$ cat src/rtl/tdes_sequencer.sv
// tdes_sequencer
//
// Runs one shared single-DES engine three times per block to build
// Triple-DES with EDE keying:
//   encrypt: E(K1), D(K2), E(K3)
//   decrypt: D(K3), E(K2), D(K1)
// If the engine never answers a pass, a watchdog aborts the block and
// returns it with out_err set and out_data cleared.
//
// Optional feature macro: TDES_SINGLE_PASS_EN
//   defined   - in_single = 1 at accept runs only pass 0 (K1, direction
//               taken from in_decrypt).
//   undefined - in_single is ignored; every block runs three passes.
//
// Parameters
//   TIMEOUT  cycles to wait for des_done per pass (2 .. 2**CNT_W-1)
//   CNT_W    watchdog counter width
//
// Ports
//   clk, rst                      clock, asynchronous active-high reset
//   in_valid / in_ready           input block handshake
//   in_data, in_key1..3           block and user keys K1..K3
//   in_decrypt, in_single         direction (1 = decrypt), single-pass request
//   des_start                     one-cycle start pulse to the engine
//   des_data, des_key             engine block and key (held START..WAIT)
//   des_encr_decr                 engine direction (0 = encrypt)
//   des_done, des_result          engine completion pulse and result
//   out_valid / out_ready         result handshake
//   out_data, out_err             result block, timeout-abort flag
module tdes_sequencer #(
  parameter int TIMEOUT = 64,
  parameter int CNT_W   = 8
) (
  input  logic        clk,
  input  logic        rst,
  input  logic        in_valid,
  output logic        in_ready,
  input  logic [63:0] in_data,
  input  logic [63:0] in_key1,
  input  logic [63:0] in_key2,
  input  logic [63:0] in_key3,
  input  logic        in_decrypt,
  input  logic        in_single,
  output logic        des_start,
  output logic [63:0] des_data,
  output logic [63:0] des_key,
  output logic        des_encr_decr,
  input  logic        des_done,
  input  logic [63:0] des_result,
  output logic        out_valid,
  input  logic        out_ready,
  output logic [63:0] out_data,
  output logic        out_err
);

  typedef enum logic [1:0] {IDLE, START, WAIT, OUT} state_t;

  localparam logic [CNT_W-1:0] WDOG_LAST = CNT_W'(TIMEOUT - 1);

  state_t           state_q, state_d;
  logic [63:0]      work_q;
  logic [63:0]      key1_q, key2_q, key3_q;
  logic             dec_q;
  logic             err_q;
  logic [1:0]       pass_q;
  logic [CNT_W-1:0] wdog_q;

  logic [63:0]      key_sel;
  logic             dir_sel;
  logic             last_pass;
  logic             accept;
  logic             done_ok;
  logic             timeout;

`ifdef TDES_SINGLE_PASS_EN
  logic single_q;
  assign last_pass = (pass_q == 2'd2) || single_q;
`else
  logic unused_single;
  assign unused_single = in_single;
  assign last_pass     = (pass_q == 2'd2);
`endif

  assign accept  = (state_q == IDLE) && in_valid;
  assign done_ok = (state_q == WAIT) && des_done;
  // des_done in the timeout cycle takes priority, so no error is raised.
  assign timeout = (state_q == WAIT) && !des_done && (wdog_q == WDOG_LAST);

  // Key/direction schedule. Pass 1 always uses K2 in the opposite
  // direction; the outer passes use K1 first when encrypting and K3
  // first when decrypting.
  always_comb begin
    key_sel = (pass_q == 2'd1) ? key2_q
            : (((pass_q == 2'd0) != dec_q) ? key1_q : key3_q);
    dir_sel = dec_q ^ (pass_q == 2'd1);
`ifdef TDES_SINGLE_PASS_EN
    if (single_q) begin
      key_sel = key1_q;
      dir_sel = dec_q;
    end
`endif
  end

  // NOTE: sequential state uses non-blocking assignments so every register
  // samples pre-edge values regardless of statement order.
  always_ff @(posedge clk or posedge rst) begin
    if (rst) begin
      state_q <= IDLE;
      work_q  <= '0;
      key1_q  <= '0;
      key2_q  <= '0;
      key3_q  <= '0;
      dec_q   <= 1'b0;
      err_q   <= 1'b0;
      pass_q  <= 2'd0;
      wdog_q  <= '0;
`ifdef TDES_SINGLE_PASS_EN
      single_q <= 1'b0;
`endif
    end else begin
      state_q <= state_d;

      if (accept) begin
        work_q <= in_data;
        key1_q <= in_key1;
        key2_q <= in_key2;
        key3_q <= in_key3;
        dec_q  <= in_decrypt;
        pass_q <= 2'd0;
        err_q  <= 1'b0;
`ifdef TDES_SINGLE_PASS_EN
        single_q <= in_single;
`endif
      end

      if (state_q == START) begin
        wdog_q <= '0;
      end else if (state_q == WAIT) begin
        wdog_q <= wdog_q + 1'b1;
      end

      if (done_ok) begin
        work_q <= des_result;
        if (pass_q != 2'd2) begin
          pass_q <= pass_q + 2'd1;
        end
      end else if (timeout) begin
        work_q <= '0;
        err_q  <= 1'b1;
      end

      if ((state_q == OUT) && out_ready) begin
        err_q <= 1'b0;
      end
    end
  end

  // NOTE: every output and next-state value gets a default before the case
  // so no path through this block can infer a latch.
  always_comb begin
    state_d       = state_q;
    in_ready      = 1'b0;
    des_start     = 1'b0;
    des_data      = '0;
    des_key       = '0;
    des_encr_decr = 1'b0;
    out_valid     = 1'b0;
    out_data      = '0;
    out_err       = 1'b0;

    case (state_q)
      IDLE: begin
        in_ready = 1'b1;
        if (in_valid) state_d = START;
      end
      START: begin
        des_start     = 1'b1;
        des_data      = work_q;
        des_key       = key_sel;
        des_encr_decr = dir_sel;
        state_d       = WAIT;
      end
      WAIT: begin
        des_data      = work_q;
        des_key       = key_sel;
        des_encr_decr = dir_sel;
        if (des_done) begin
          state_d = last_pass ? OUT : START;
        end else if (wdog_q == WDOG_LAST) begin
          state_d = OUT;
        end
      end
      OUT: begin
        out_valid = 1'b1;
        out_data  = work_q;
        out_err   = err_q;
        if (out_ready) state_d = IDLE;
      end
      default: state_d = IDLE;
    endcase
  end

endmodule

$ cat config.mk
export PLATFORM = asap7
export DESIGN_NAME = tdes_sequencer
export DESIGN_NICKNAME = d
export VERILOG_FILES = /design/src/rtl/tdes_sequencer.sv
export SDC_FILE = /design/constraint.sdc
export NUM_CORES = 1
export LEC_CHECK = 0
export BUFFER_PORTS_ARGS = -buffer_cell BUFx2_ASAP7_75t_R
export CORE_MARGIN = 1
export CORE_UTILIZATION = 34
export CORNER = BC
export DETAILED_ROUTE_END_ITERATION = 8
export PLACE_DENSITY = 0.67
export SETUP_SLACK_MARGIN = 50.0
export SLEW_MARGIN = 0
export SYNTH_ARGS = -nofsm -noshare
export SYNTH_HDL_FRONTEND = slang
export SYNTH_SLANG_ARGS = --single-unit
$ cat constraint.sdc
# times in ps, capacitances in fF
create_clock -name clk -period 572 [get_ports clk]
set_input_delay 114.4 -clock clk [delete_from_list [all_inputs] [get_ports clk]]
set_output_delay 114.4 -clock clk [all_outputs]
set_load 0.5 [all_outputs]
==> impl_metrics.py, run 1 <==
metrics = {
    "setup_path": {
        "cp-start-kind": "flip-flop",
        "cp_top_family": "XOR/XNOR gates",
        "cp_max_fo": 38,
        "cp_cell_sequence": "NAND2x1 -> XNOR2x2 -> BUFx3 -> NAND2x1 -> AO32x1 -> BUFx2",
        "end_kind": "primary output",
        "cp_common_cell": "NAND2x1",
        "slowest_delay_ps": 72,
        "crit_type": "reg -> out",
        "cpMaxStageDelayCell": "XNOR2x2",
        "crit_buf_inv": 2,
        "cp_data_arrival_time_ps": 343,
        "cp.required_ps": 458,
    },
    "finish": {
        "nNetsFinal": 2545,
        "final_common_cell": "BUFx2",
        "diodes": 0,
        "final_cell_mix": "BUFx2, DFFASRHQNx1, TIEHIx1, NAND2x1, OA21x2",
        "layout.cells.non_filler": 2413,
        "drive_gt1_frac": 0.4361,
        "nFillCells": 3020,
        "area_delta_synth_final_pct": 26.20,
    },
    "power": {
        "power_density_nw_per_um2": 18320,
        "leakage_nw": 134.5,
        "p_comb_frac": 0.573,
        "power_switching_mw": 1.865,
        "ir_drop_mv": 4.892,
        "p_clk_frac": 0.121,
        "p_int_mw": 3.068,
        "p_sw_frac": 0.3781,
        "p_seq_frac": 0.306,
    },
    "synth": {
        "ys.warnings.count": 1,
        "synth_cell_types": 28,
        "synth_ff_type": "DFFASRHQNx1",
        "syn_inst": 1503,
        "synth-async-reset-ratio": 1.000,
        "ys_ff_latch": 270,
        "ys_seq_area_frac": 0.4795,
        "synth_area_um2": 213.4,
        "syn_avg_cell_area_um2": 0.1420,
    },
    "sta": {
        "slew_violations": 0,
        "min_period_over_period": 0.8005,
        "clock_skew_ps": 9.562,
        "relSlewSlack": 0.2178,
        "finalCriticalPeriod_ps": 457.9,
        "finalSetupTns_ps": 0,
        "worst_pin_slew_ps": 250.3,
        "hold_violations": 0,
        "fmax_mhz": 2184,
        "finalSetupViolations": 0,
        "rsz0062_at_grt": "false",
    },
    "routing": {
        "drc": 0,
        "vias": 17276,
        "postRouteAntennaNets": 0,
        "drt_first_iter_violations": 481,
        "drtPass1Iterations": 4,
        "avgViaCountPerCell": 7.160,
        "wirelength_um": 6214,
        "wire_per_inst_um": 2.575,
    },
    "clocking": {
        "root_buffer": "BUFx8",
        "ctsResizeCount": 0,
        "cts_tree": "built",
        "clkSinkCount": 270,
        "ctsHoldBuffers": 0,
        "cts_made_buffers": 17,
        "htree_levels": 1,
        "worstSkewPairLatency_ps": 70,
        "clk_path_buf_depth": 3,
        "cts_setup_buffers": 0,
        "path_clk_slew_ps": 14,
    },
    "global_route": {
        "track_usage": 0.09836,
        "grt_pass1_wl_um": 9226,
        "grt_overflow": 0,
        "grt_pass1_vias": 15900,
        "grt_max_degree": 81,
    },
    "run": {
        "maxCapViolations": 0,
    },
    "floorplan": {
        "row_count": 92,
        "initial_core_util": 0.3437,
        "die_x_um": 27.06,
        "io_pins": 524,
        "fp.dieArea_um2": 732.0,
        "core_um2": 621.1,
        "die_y_um": 27.06,
    },
    "placed_design": {
        "dp_hpwl_um": 4402,
        "port_buffers": 522,
        "place_inst": 2383,
        "gp_congestion": 0.5926,
    },
    "outcome": {
        "status": "finished, final reports clean",
    },
    "worst_hold_path": {
        "hold_path_class": "reg -> reg",
    },
}
## cells in the mapped netlist (2+ instances only)
library cell / instances / area share
OAI21x1: 2 / 0.0011
AND3x1: 9 / 0.0037
INVx1: 146 / 0.030
BUFx3: 6 / 0.0025
AO32x1: 129 / 0.070
AO22x1: 14 / 0.0086
OR4x1: 2 / 0.00096
BUFx6f: 6 / 0.0041
DFFASRHQNx1: 270 / 0.48
NOR2x1: 71 / 0.029
OR5x1: 3 / 0.0016
AO21x1: 75 / 0.031
OA21x2: 195 / 0.093
OA211x2: 3 / 0.0016
AND2x2: 66 / 0.027
NAND2x1: 266 / 0.11
XNOR2x2: 4 / 0.0030
AO22x2: 50 / 0.034
OR2x2: 65 / 0.027
BUFx2: 113 / 0.039
## power by group through the flow
stage | combinational (mW) | sequential [mW] | clock, mW
after CTS | 2.82 | 1.51 | 0.609
final | 2.83 | 1.51 | 0.598
after detailed placement | 2.81 | 1.53 | 0
after global placement | 2.80 | 1.52 | 0
after floorplan | 2.09 | 1.50 | 0
after global routing | 2.96 | 1.53 | 0.628
## path summary, 6_finish.rpt
| path | startpoint | endpoint | slack [ps] | cells past startpoint |
|---|---|---|---|---|
| setup / recovery | pass_q[1]$_DFF_PP0_ | des_key[20] | 114 | 6 |
| hold / removal | wdog_q[7]$_DFFE_PP0P_ | wdog_q[7]$_DFFE_PP0P_ | 47 | 1 |
| setup reg to reg | state_q[1]$_DFFE_PP0P_ | work_q[60]$_DFFE_PP0P_ | 262 | 5 |
| hold reg to reg | wdog_q[7]$_DFFE_PP0P_ | wdog_q[7]$_DFFE_PP0P_ | 47 | 1 |
| max in group asynchronous | rst | key1_q[58]$_DFFE_PP0P_ | 388 | 3 |
| min in group asynchronous | rst | work_q[10]$_DFFE_PP0P_ | 60 | 2 |
## area by class of cell
type,count,area (um2),share of cell area
inverter,146,6.444,0.02393
timing repair buffer,553,41.12,0.1526
sequential,270,102.4,0.3800
clock inverter,4,0.7144,0.002652
clock buffer,26,6.561,0.02436
tap,184,5.365,0.01992
tie,270,11.81,0.04385
multi-input combinational,960,94.99,0.3527
## logic make-up (layout without fill, tap and decap cells)
kind of cell / Yosys count / count (layout) / share of synthesized area
simple gates: 484 / 484 / 0.1991
xor+xnor: 5 / 5 / 0.003757
compound gates: 471 / 471 / 0.2419
flops: 270 / 270 / 0.4795
other cells: 1 / 270 / 0.0002049
buf+inv: 272 / 729 / 0.07555
## metrics by stage
stage               power [mW]  utilization  setup slack (ps)  cell area (um2)  hold WS, ps
floorplan                3.595            -             204.4            225.2        44.01
global placement         4.319       0.4220             181.8            262.1        45.83
detailed placement       4.332       0.4220             181.8            262.1        45.22
CTS                      4.939       0.4337             94.27            269.4        46.51
global route             5.119       0.4337             100.3            269.4        47.95
finish                   4.933       0.4337             114.1            269.4        47.26
## layer usage
layer / wire length, um / GRT usage / share of wire / vias up
M1: - / - / - / 6226
M2: 2186 / 0.2255 / 0.35 / 9394
M3: 2666 / 0.1788 / 0.43 / 1401
M4: 1038 / 0.05316 / 0.17 / 251
M5: 323 / 0.03037 / 0.052 / 2
M6: 0 / 0 / 0 / 2
M7: 0 / 0 / 0 / -
## state kept, by name (all words and copies together) (netlist names)
signal   cells
dec_q        1
pass_q       2
err_q        1
wdog_q       8
key1_q      64
key2_q      64
work_q      64
state_q      2
key3_q      64
(Power assumes the default switching activity.)
==> run 2, diff against run 1 <==
- PLACE_DENSITY: 0.67 -> 0.65
- clock period: 572 -> 460 ps (I/O delays scaled with it)
==> run 2 against run 1 <==
Compared with the run above: the run now ends with slew limit unresolved; via count fell by 0.43%; core utilization rose by 0.37 points; critical path depth fell by 2; routed wire length rose by 2.3%; clock-buffer cell count fell by 2; sequential power rose by 24%; sequential cell count did not move; register-to-register slack got worse by 110 ps; die area did not move; critical endpoint is now des_data[15].
==> impl_metrics.py, run 2 (synthesis gave the netlist of run 1 again) <==
metrics = {
    "finish": {
        "design_area_um2": 271.6,
        "final_common_cell": "BUFx2",
        "drive_gt1_frac": 0.4406,
        "area_delta_synth_final_pct": 27.26,
        "final_cell_mix": "BUFx2, DFFASRHQNx1, TIEHIx1, NAND2x1, OA21x2",
        "diodes": 0,
        "nNetsFinal": 2564,
        "layout.cells.non_filler": 2431,
    },
    "setup_path": {
        "reg2reg_depth": 4,
        "r2r_end": "work_q[22]$_DFFE_PP0P_",
        "cp_max_fo": 65,
        "cp.required_ps": 368,
        "cp-start-kind": "flip-flop",
        "r2r_setup_slack_ps": 154,
        "cp_data_arrival_time_ps": 320,
        "end_kind": "primary output",
        "r2r-start": "state_q[1]$_DFFE_PP0P_",
        "crit_type": "reg -> out",
    },
    "sta": {
        "finalCriticalPeriod_ps": 412.2,
        "min_period_over_period": 0.8961,
        "rsz0062_at_grt": "false",
        "finalSetupViolations": 0,
        "relSlewSlack": -0.02232,
        "setup_ws_ps": 47.82,
        "hold_violations": 0,
        "fmax_mhz": 2426,
        "clock_skew_ps": 6.095,
        "worst_pin_slew_ps": 327.1,
        "finalSetupTns_ps": 0,
        "slew_violations": 10,
    },
    "routing": {
        "drc": 0,
        "dr_wl_m4_um": 982,
        "avgViaCountPerCell": 7.076,
        "dr_wl_m3_um": 2792,
        "route.layer.m2.wl_um": 2291,
        "wirelength_um": 6360,
        "drtPass1Iterations": 4,
        "wire_per_inst_um": 2.616,
        "vias": 17201,
        "postRouteAntennaNets": 0,
        "drt_first_iter_violations": 483,
    },
    "run": {
        "maxCapViolations": 0,
    },
    "power": {
        "leakage_nw": 136.5,
        "ir_drop_mv": 5.158,
        "power_density_nw_per_um2": 22880,
    },
    "global_route": {
        "grt_pass1_vias": 15687,
        "grt_max_degree": 84,
        "track_usage": 0.1006,
        "grt_overflow": 0,
        "grt_pass1_wl_um": 9369,
    },
    "floorplan": {
        "die_y_um": 27.06,
        "die_x_um": 27.06,
        "row_count": 92,
        "core_um2": 621.1,
        "io_pins": 524,
        "fp.dieArea_um2": 732.0,
        "initial_core_util": 0.3437,
    },
    "clocking": {
        "worstSkewPairLatency_ps": 66,
        "cts_made_buffers": 17,
        "path_clk_slew_ps": 14,
        "clkSinkCount": 270,
        "root_buffer": "BUFx8",
        "clk_path_buf_depth": 3,
        "cts_tree": "built",
        "htree_levels": 1,
    },
    "worst_hold_path": {
        "hold_path_class": "in -> async",
    },
    "placed_design": {
        "dpl_cell_area_um2": 263.0,
        "place_inst": 2387,
        "pre_cts_ws_ps": 111.7,
        "gp_congestion": 0.5786,
        "dp_hpwl_um": 4463,
        "port_buffers": 522,
    },
    "outcome": {
        "status": "complete, but fails checks",
        "violations": "slew limit",
    },
}
-- run 2: cell type report --
class / count / area [um2]
Tap cell: 184 / 5.365
Clock inverter: 5 / 0.9623
Timing Repair Buffer: 570 / 43.19
Multi-Input combinational cell: 962 / 95.46
Sequential cell: 270 / 102.4
Clock buffer: 24 / 6.051
Inverter: 146 / 6.444
Fill cell: 3104 / 349.4
Tie cell: 270 / 11.81
-- run 2: metrics by stage --
step,power (mW),hold slack [ps],util
finish,6.215,31.15,0.4374
CTS,6.156,30.27,0.4356
global route,6.440,28.08,0.4374
detailed placement,5.416,46.29,0.4234
floorplan,4.470,44.01,-
global placement,5.401,45.84,0.4234
-- run 2: worst max-delay path by stage --
stage	slack, ps	start	to	cells after the start
finish	48	state_q[1]$_DFFE_PP0P_	des_data[15]	4
detailed placement	112	pass_q[1]$_DFF_PP0_	des_key[52]	6
global placement	111	pass_q[1]$_DFF_PP0_	des_key[57]	6
CTS	56	pass_q[1]$_DFF_PP0_	des_key[52]	6
global route	50	state_q[1]$_DFFE_PP0P_	des_data[9]	4
floorplan	115	rst	dec_q$_DFFE_PP0P_	1
-- run 2: what timing repair did --
| action | in CTS | in global routing |
|---|---|---|
| endpoints found under the setup margin | 56 | 15 |
| hold buffers | 0 | 0 |
| pin swaps | 2 | 1 |
| cloned | 2 | 0 |
| setup buffers | 1 | 12 |
| gates resized for setup | 2 | 0 |
-- run 2: layer usage --
layer,up-vias,global-route usage
M7,-,0
M3,1364,0.1865
M4,243,0.04864
M6,0,0
M5,2,0.02682
M1,6263,-
M2,9329,0.2353
-- run 2: critical path: stages, from the launching register on --
cell         delay, ps
DFFASRHQNx1         76
XNOR2x2             42
BUFx6f              22
NOR2x1              23
BUFx2               19
-- run 2: report_power, final --
part	switching [mW]	internal (mW)	total (mW)	leakage, nW
sequential	0.314	1.56	1.87	32.8
combinational	1.71	1.92	3.63	97.3
clock	0.336	0.374	0.711	6.40
total	2.36	3.86	6.22	136
==> run 3, diff against run 2 <==
- CTS_BUF_LIST: not set -> BUFx8_ASAP7_75t_R
- clock period: 460 -> 430 ps (I/O delays scaled with it)
==> run 3 against run 2 <==
Compared with the run above: die area unchanged; non-clock buffer count down 8; power up 6.5%; cell count up 0.78%; critical path depth unchanged; the run now ends clean; via count up 1.6%; sequential cell count unchanged; hold slack better by 0.49 ps; sequential share of layout area about the same; worst setup slack better by 5.9 ps; clock power up 12%.
==> impl_metrics.py, run 3 (synthesis gave the netlist of run 1 again) <==
metrics = {
    "outcome": {
        "status": "finished, final reports clean",
    },
    "finish": {
        "design_area_um2": 271.9,
        "final_common_cell": "BUFx2",
        "drive_gt1_frac": 0.4422,
        "diodes": 0,
        "final_cell_mix": "BUFx2, DFFASRHQNx1, TIEHIx1, NAND2x1, OA21x2",
        "area_delta_synth_final_pct": 27.39,
        "post-route-util": 0.4378,
        "nNetsFinal": 2573,
    },
    "floorplan": {
        "initial_core_util": 0.3437,
        "row_count": 92,
        "die_x_um": 27.06,
        "core_um2": 621.1,
        "fp.dieArea_um2": 732.0,
        "die_y_um": 27.06,
        "io_pins": 524,
    },
    "clocking": {
        "root_buffer": "BUFx8",
        "cts_made_buffers": 35,
        "htree_levels": 2,
        "ctsHoldBuffers": 0,
        "cts_tree": "built",
        "path_clk_slew_ps": 11,
        "clk_path_buf_depth": 3,
        "worstSkewPairLatency_ps": 63,
        "clkSinkCount": 270,
    },
    "sta": {
        "hold_violations": 0,
        "min_period_over_period": 0.8750,
        "finalSetupTns_ps": 0,
        "finalCriticalPeriod_ps": 376.3,
        "finalSetupViolations": 0,
        "clock_skew_ps": 4.389,
        "fmax_mhz": 2658,
        "worst_pin_slew_ps": 273.3,
        "slew_violations": 0,
        "setup_ws_ps": 53.74,
        "relSlewSlack": 0.1458,
        "rsz0062_at_grt": "true",
    },
    "placed_design": {
        "port_buffers": 522,
        "dp_hpwl_um": 4437,
        "pre_cts_ws_ps": 96.41,
        "gp_congestion": 0.5805,
        "dpl_cell_area_um2": 262.9,
    },
    "routing": {
        "drtPass1Iterations": 6,
        "avgViaCountPerCell": 7.133,
        "wirelength_um": 6369,
        "route.layer.m2.wl_um": 2309,
        "dr_wl_m4_um": 945,
        "dr_wl_m3_um": 2747,
        "drc": 0,
        "drt_first_iter_violations": 437,
        "postRouteAntennaNets": 0,
        "vias": 17476,
        "wire_per_inst_um": 2.600,
    },
    "global_route": {
        "grt_max_degree": 69,
        "grt_overflow": 0,
        "track_usage": 0.1022,
        "grt_pass1_vias": 16106,
        "grt_pass1_wl_um": 9508,
    },
    "setup_path": {
        "cpMaxStageDelayCell": "DFFASRHQNx1",
        "slowest_delay_ps": 46,
        "r2r_end": "work_q[14]$_DFFE_PP0P_",
        "cp.required_ps": 344,
        "crit_buf_inv": 2,
        "cp_cell_sequence": "XNOR2x2 -> BUFx6f -> NOR2x1 -> BUFx2",
        "cp_data_arrival_time_ps": 290,
        "r2r-start": "wdog_q[3]$_DFFE_PP0P_",
        "cp_top_family": "flip-flops",
        "reg2reg_depth": 5,
        "r2r_setup_slack_ps": 139,
        "cp-start-kind": "flip-flop",
        "crit_type": "reg -> out",
        "cp_max_fo": 65,
        "end_kind": "primary output",
    },
    "worst_hold_path": {
        "whs_path_depth": 2,
        "hold_path_class": "in -> reg",
        "worst_hold_path.endpoint": "err_q$_DFF_PP0_",
        "min-delay-start": "out_ready",
    },
    "run": {
        "maxCapViolations": 0,
    },
    "power": {
        "leakage_nw": 136.3,
        "ir_drop_mv": 6.301,
        "power_density_nw_per_um2": 24350,
    },
}
run 3: cell count changes in the layout (fill, tap and decap cells not counted), sizes merged:
cell     change
XOR2         -1
BUF          +9
CKINVDC      -2
INV         +13
run 3: layout make-up:
class	instances	area, um2
Sequential cell	270	102.4
Clock buffer	41	7.173
Multi-Input combinational cell	961	95.46
Inverter	146	6.444
Tie cell	270	11.81
Timing Repair Buffer	562	42.43
Tap cell	184	5.365
Clock inverter	16	0.8602
Fill cell	3130	349.2
run 3: stage by stage:
stage / cells / hold slack, ps / total power, mW
2_1_floorplan: 1772 / 44.01 / 4.782
3_3_place_gp: 2387 / 45.90 / 5.760
3_5_place_dp: 2387 / 46.70 / 5.778
4_1_cts: 2450 / 27.00 / 6.604
5_1_grt: 2450 / 27.61 / 6.858
6_report: 2450 / 31.64 / 6.622
run 3: metal layers:
layer,vias to the layer above,track usage,share of wire
M2,9475,0.2399,0.36
M5,0,0.03534,0.058
M7,-,0,0
M6,0,0,0
M4,289,0.04817,0.15
M3,1422,0.1839,0.43
M1,6290,-,-
run 3: repair_timing:
action | in CTS | in global routing
pin swaps | 2 | 1
cloned | 1 | 0
setup buffers | 5 | 0
setup endpoints to repair | 64 | 44
gates resized for setup | 2 | 7
run 3: how the worst max path moves through the flow:
stage	slack [ps]	startpoint	endpoint	cells after the start
after global routing	49	pass_q[0]$_DFF_PP0_	des_key[56]	6
final	54	state_q[1]$_DFFE_PP0P_	des_data[21]	4
after detailed placement	96	state_q[0]$_DFFE_PP0P_	des_key[57]	5
after global placement	98	state_q[0]$_DFFE_PP0P_	des_key[43]	5
after CTS	55	pass_q[0]$_DFF_PP0_	des_key[57]	6
after floorplan	91	rst	dec_q$_DFFE_PP0P_	1
run 3: where the power goes:
part,switching [mW],internal [mW],total [mW]
logic,1.82,2.00,3.82
registers,0.332,1.67,2.00
clock network,0.356,0.440,0.796
total,2.51,4.12,6.62
run 3: worst register-to-register path: cells and delay by family (launching register included):
family | cells | stage delay [ps]
AND/OR/NAND/NOR | 3 | 140
flip-flops | 1 | 55
buffers and inverters | 1 | 49
AO/OA/AOI/OAI | 1 | 41
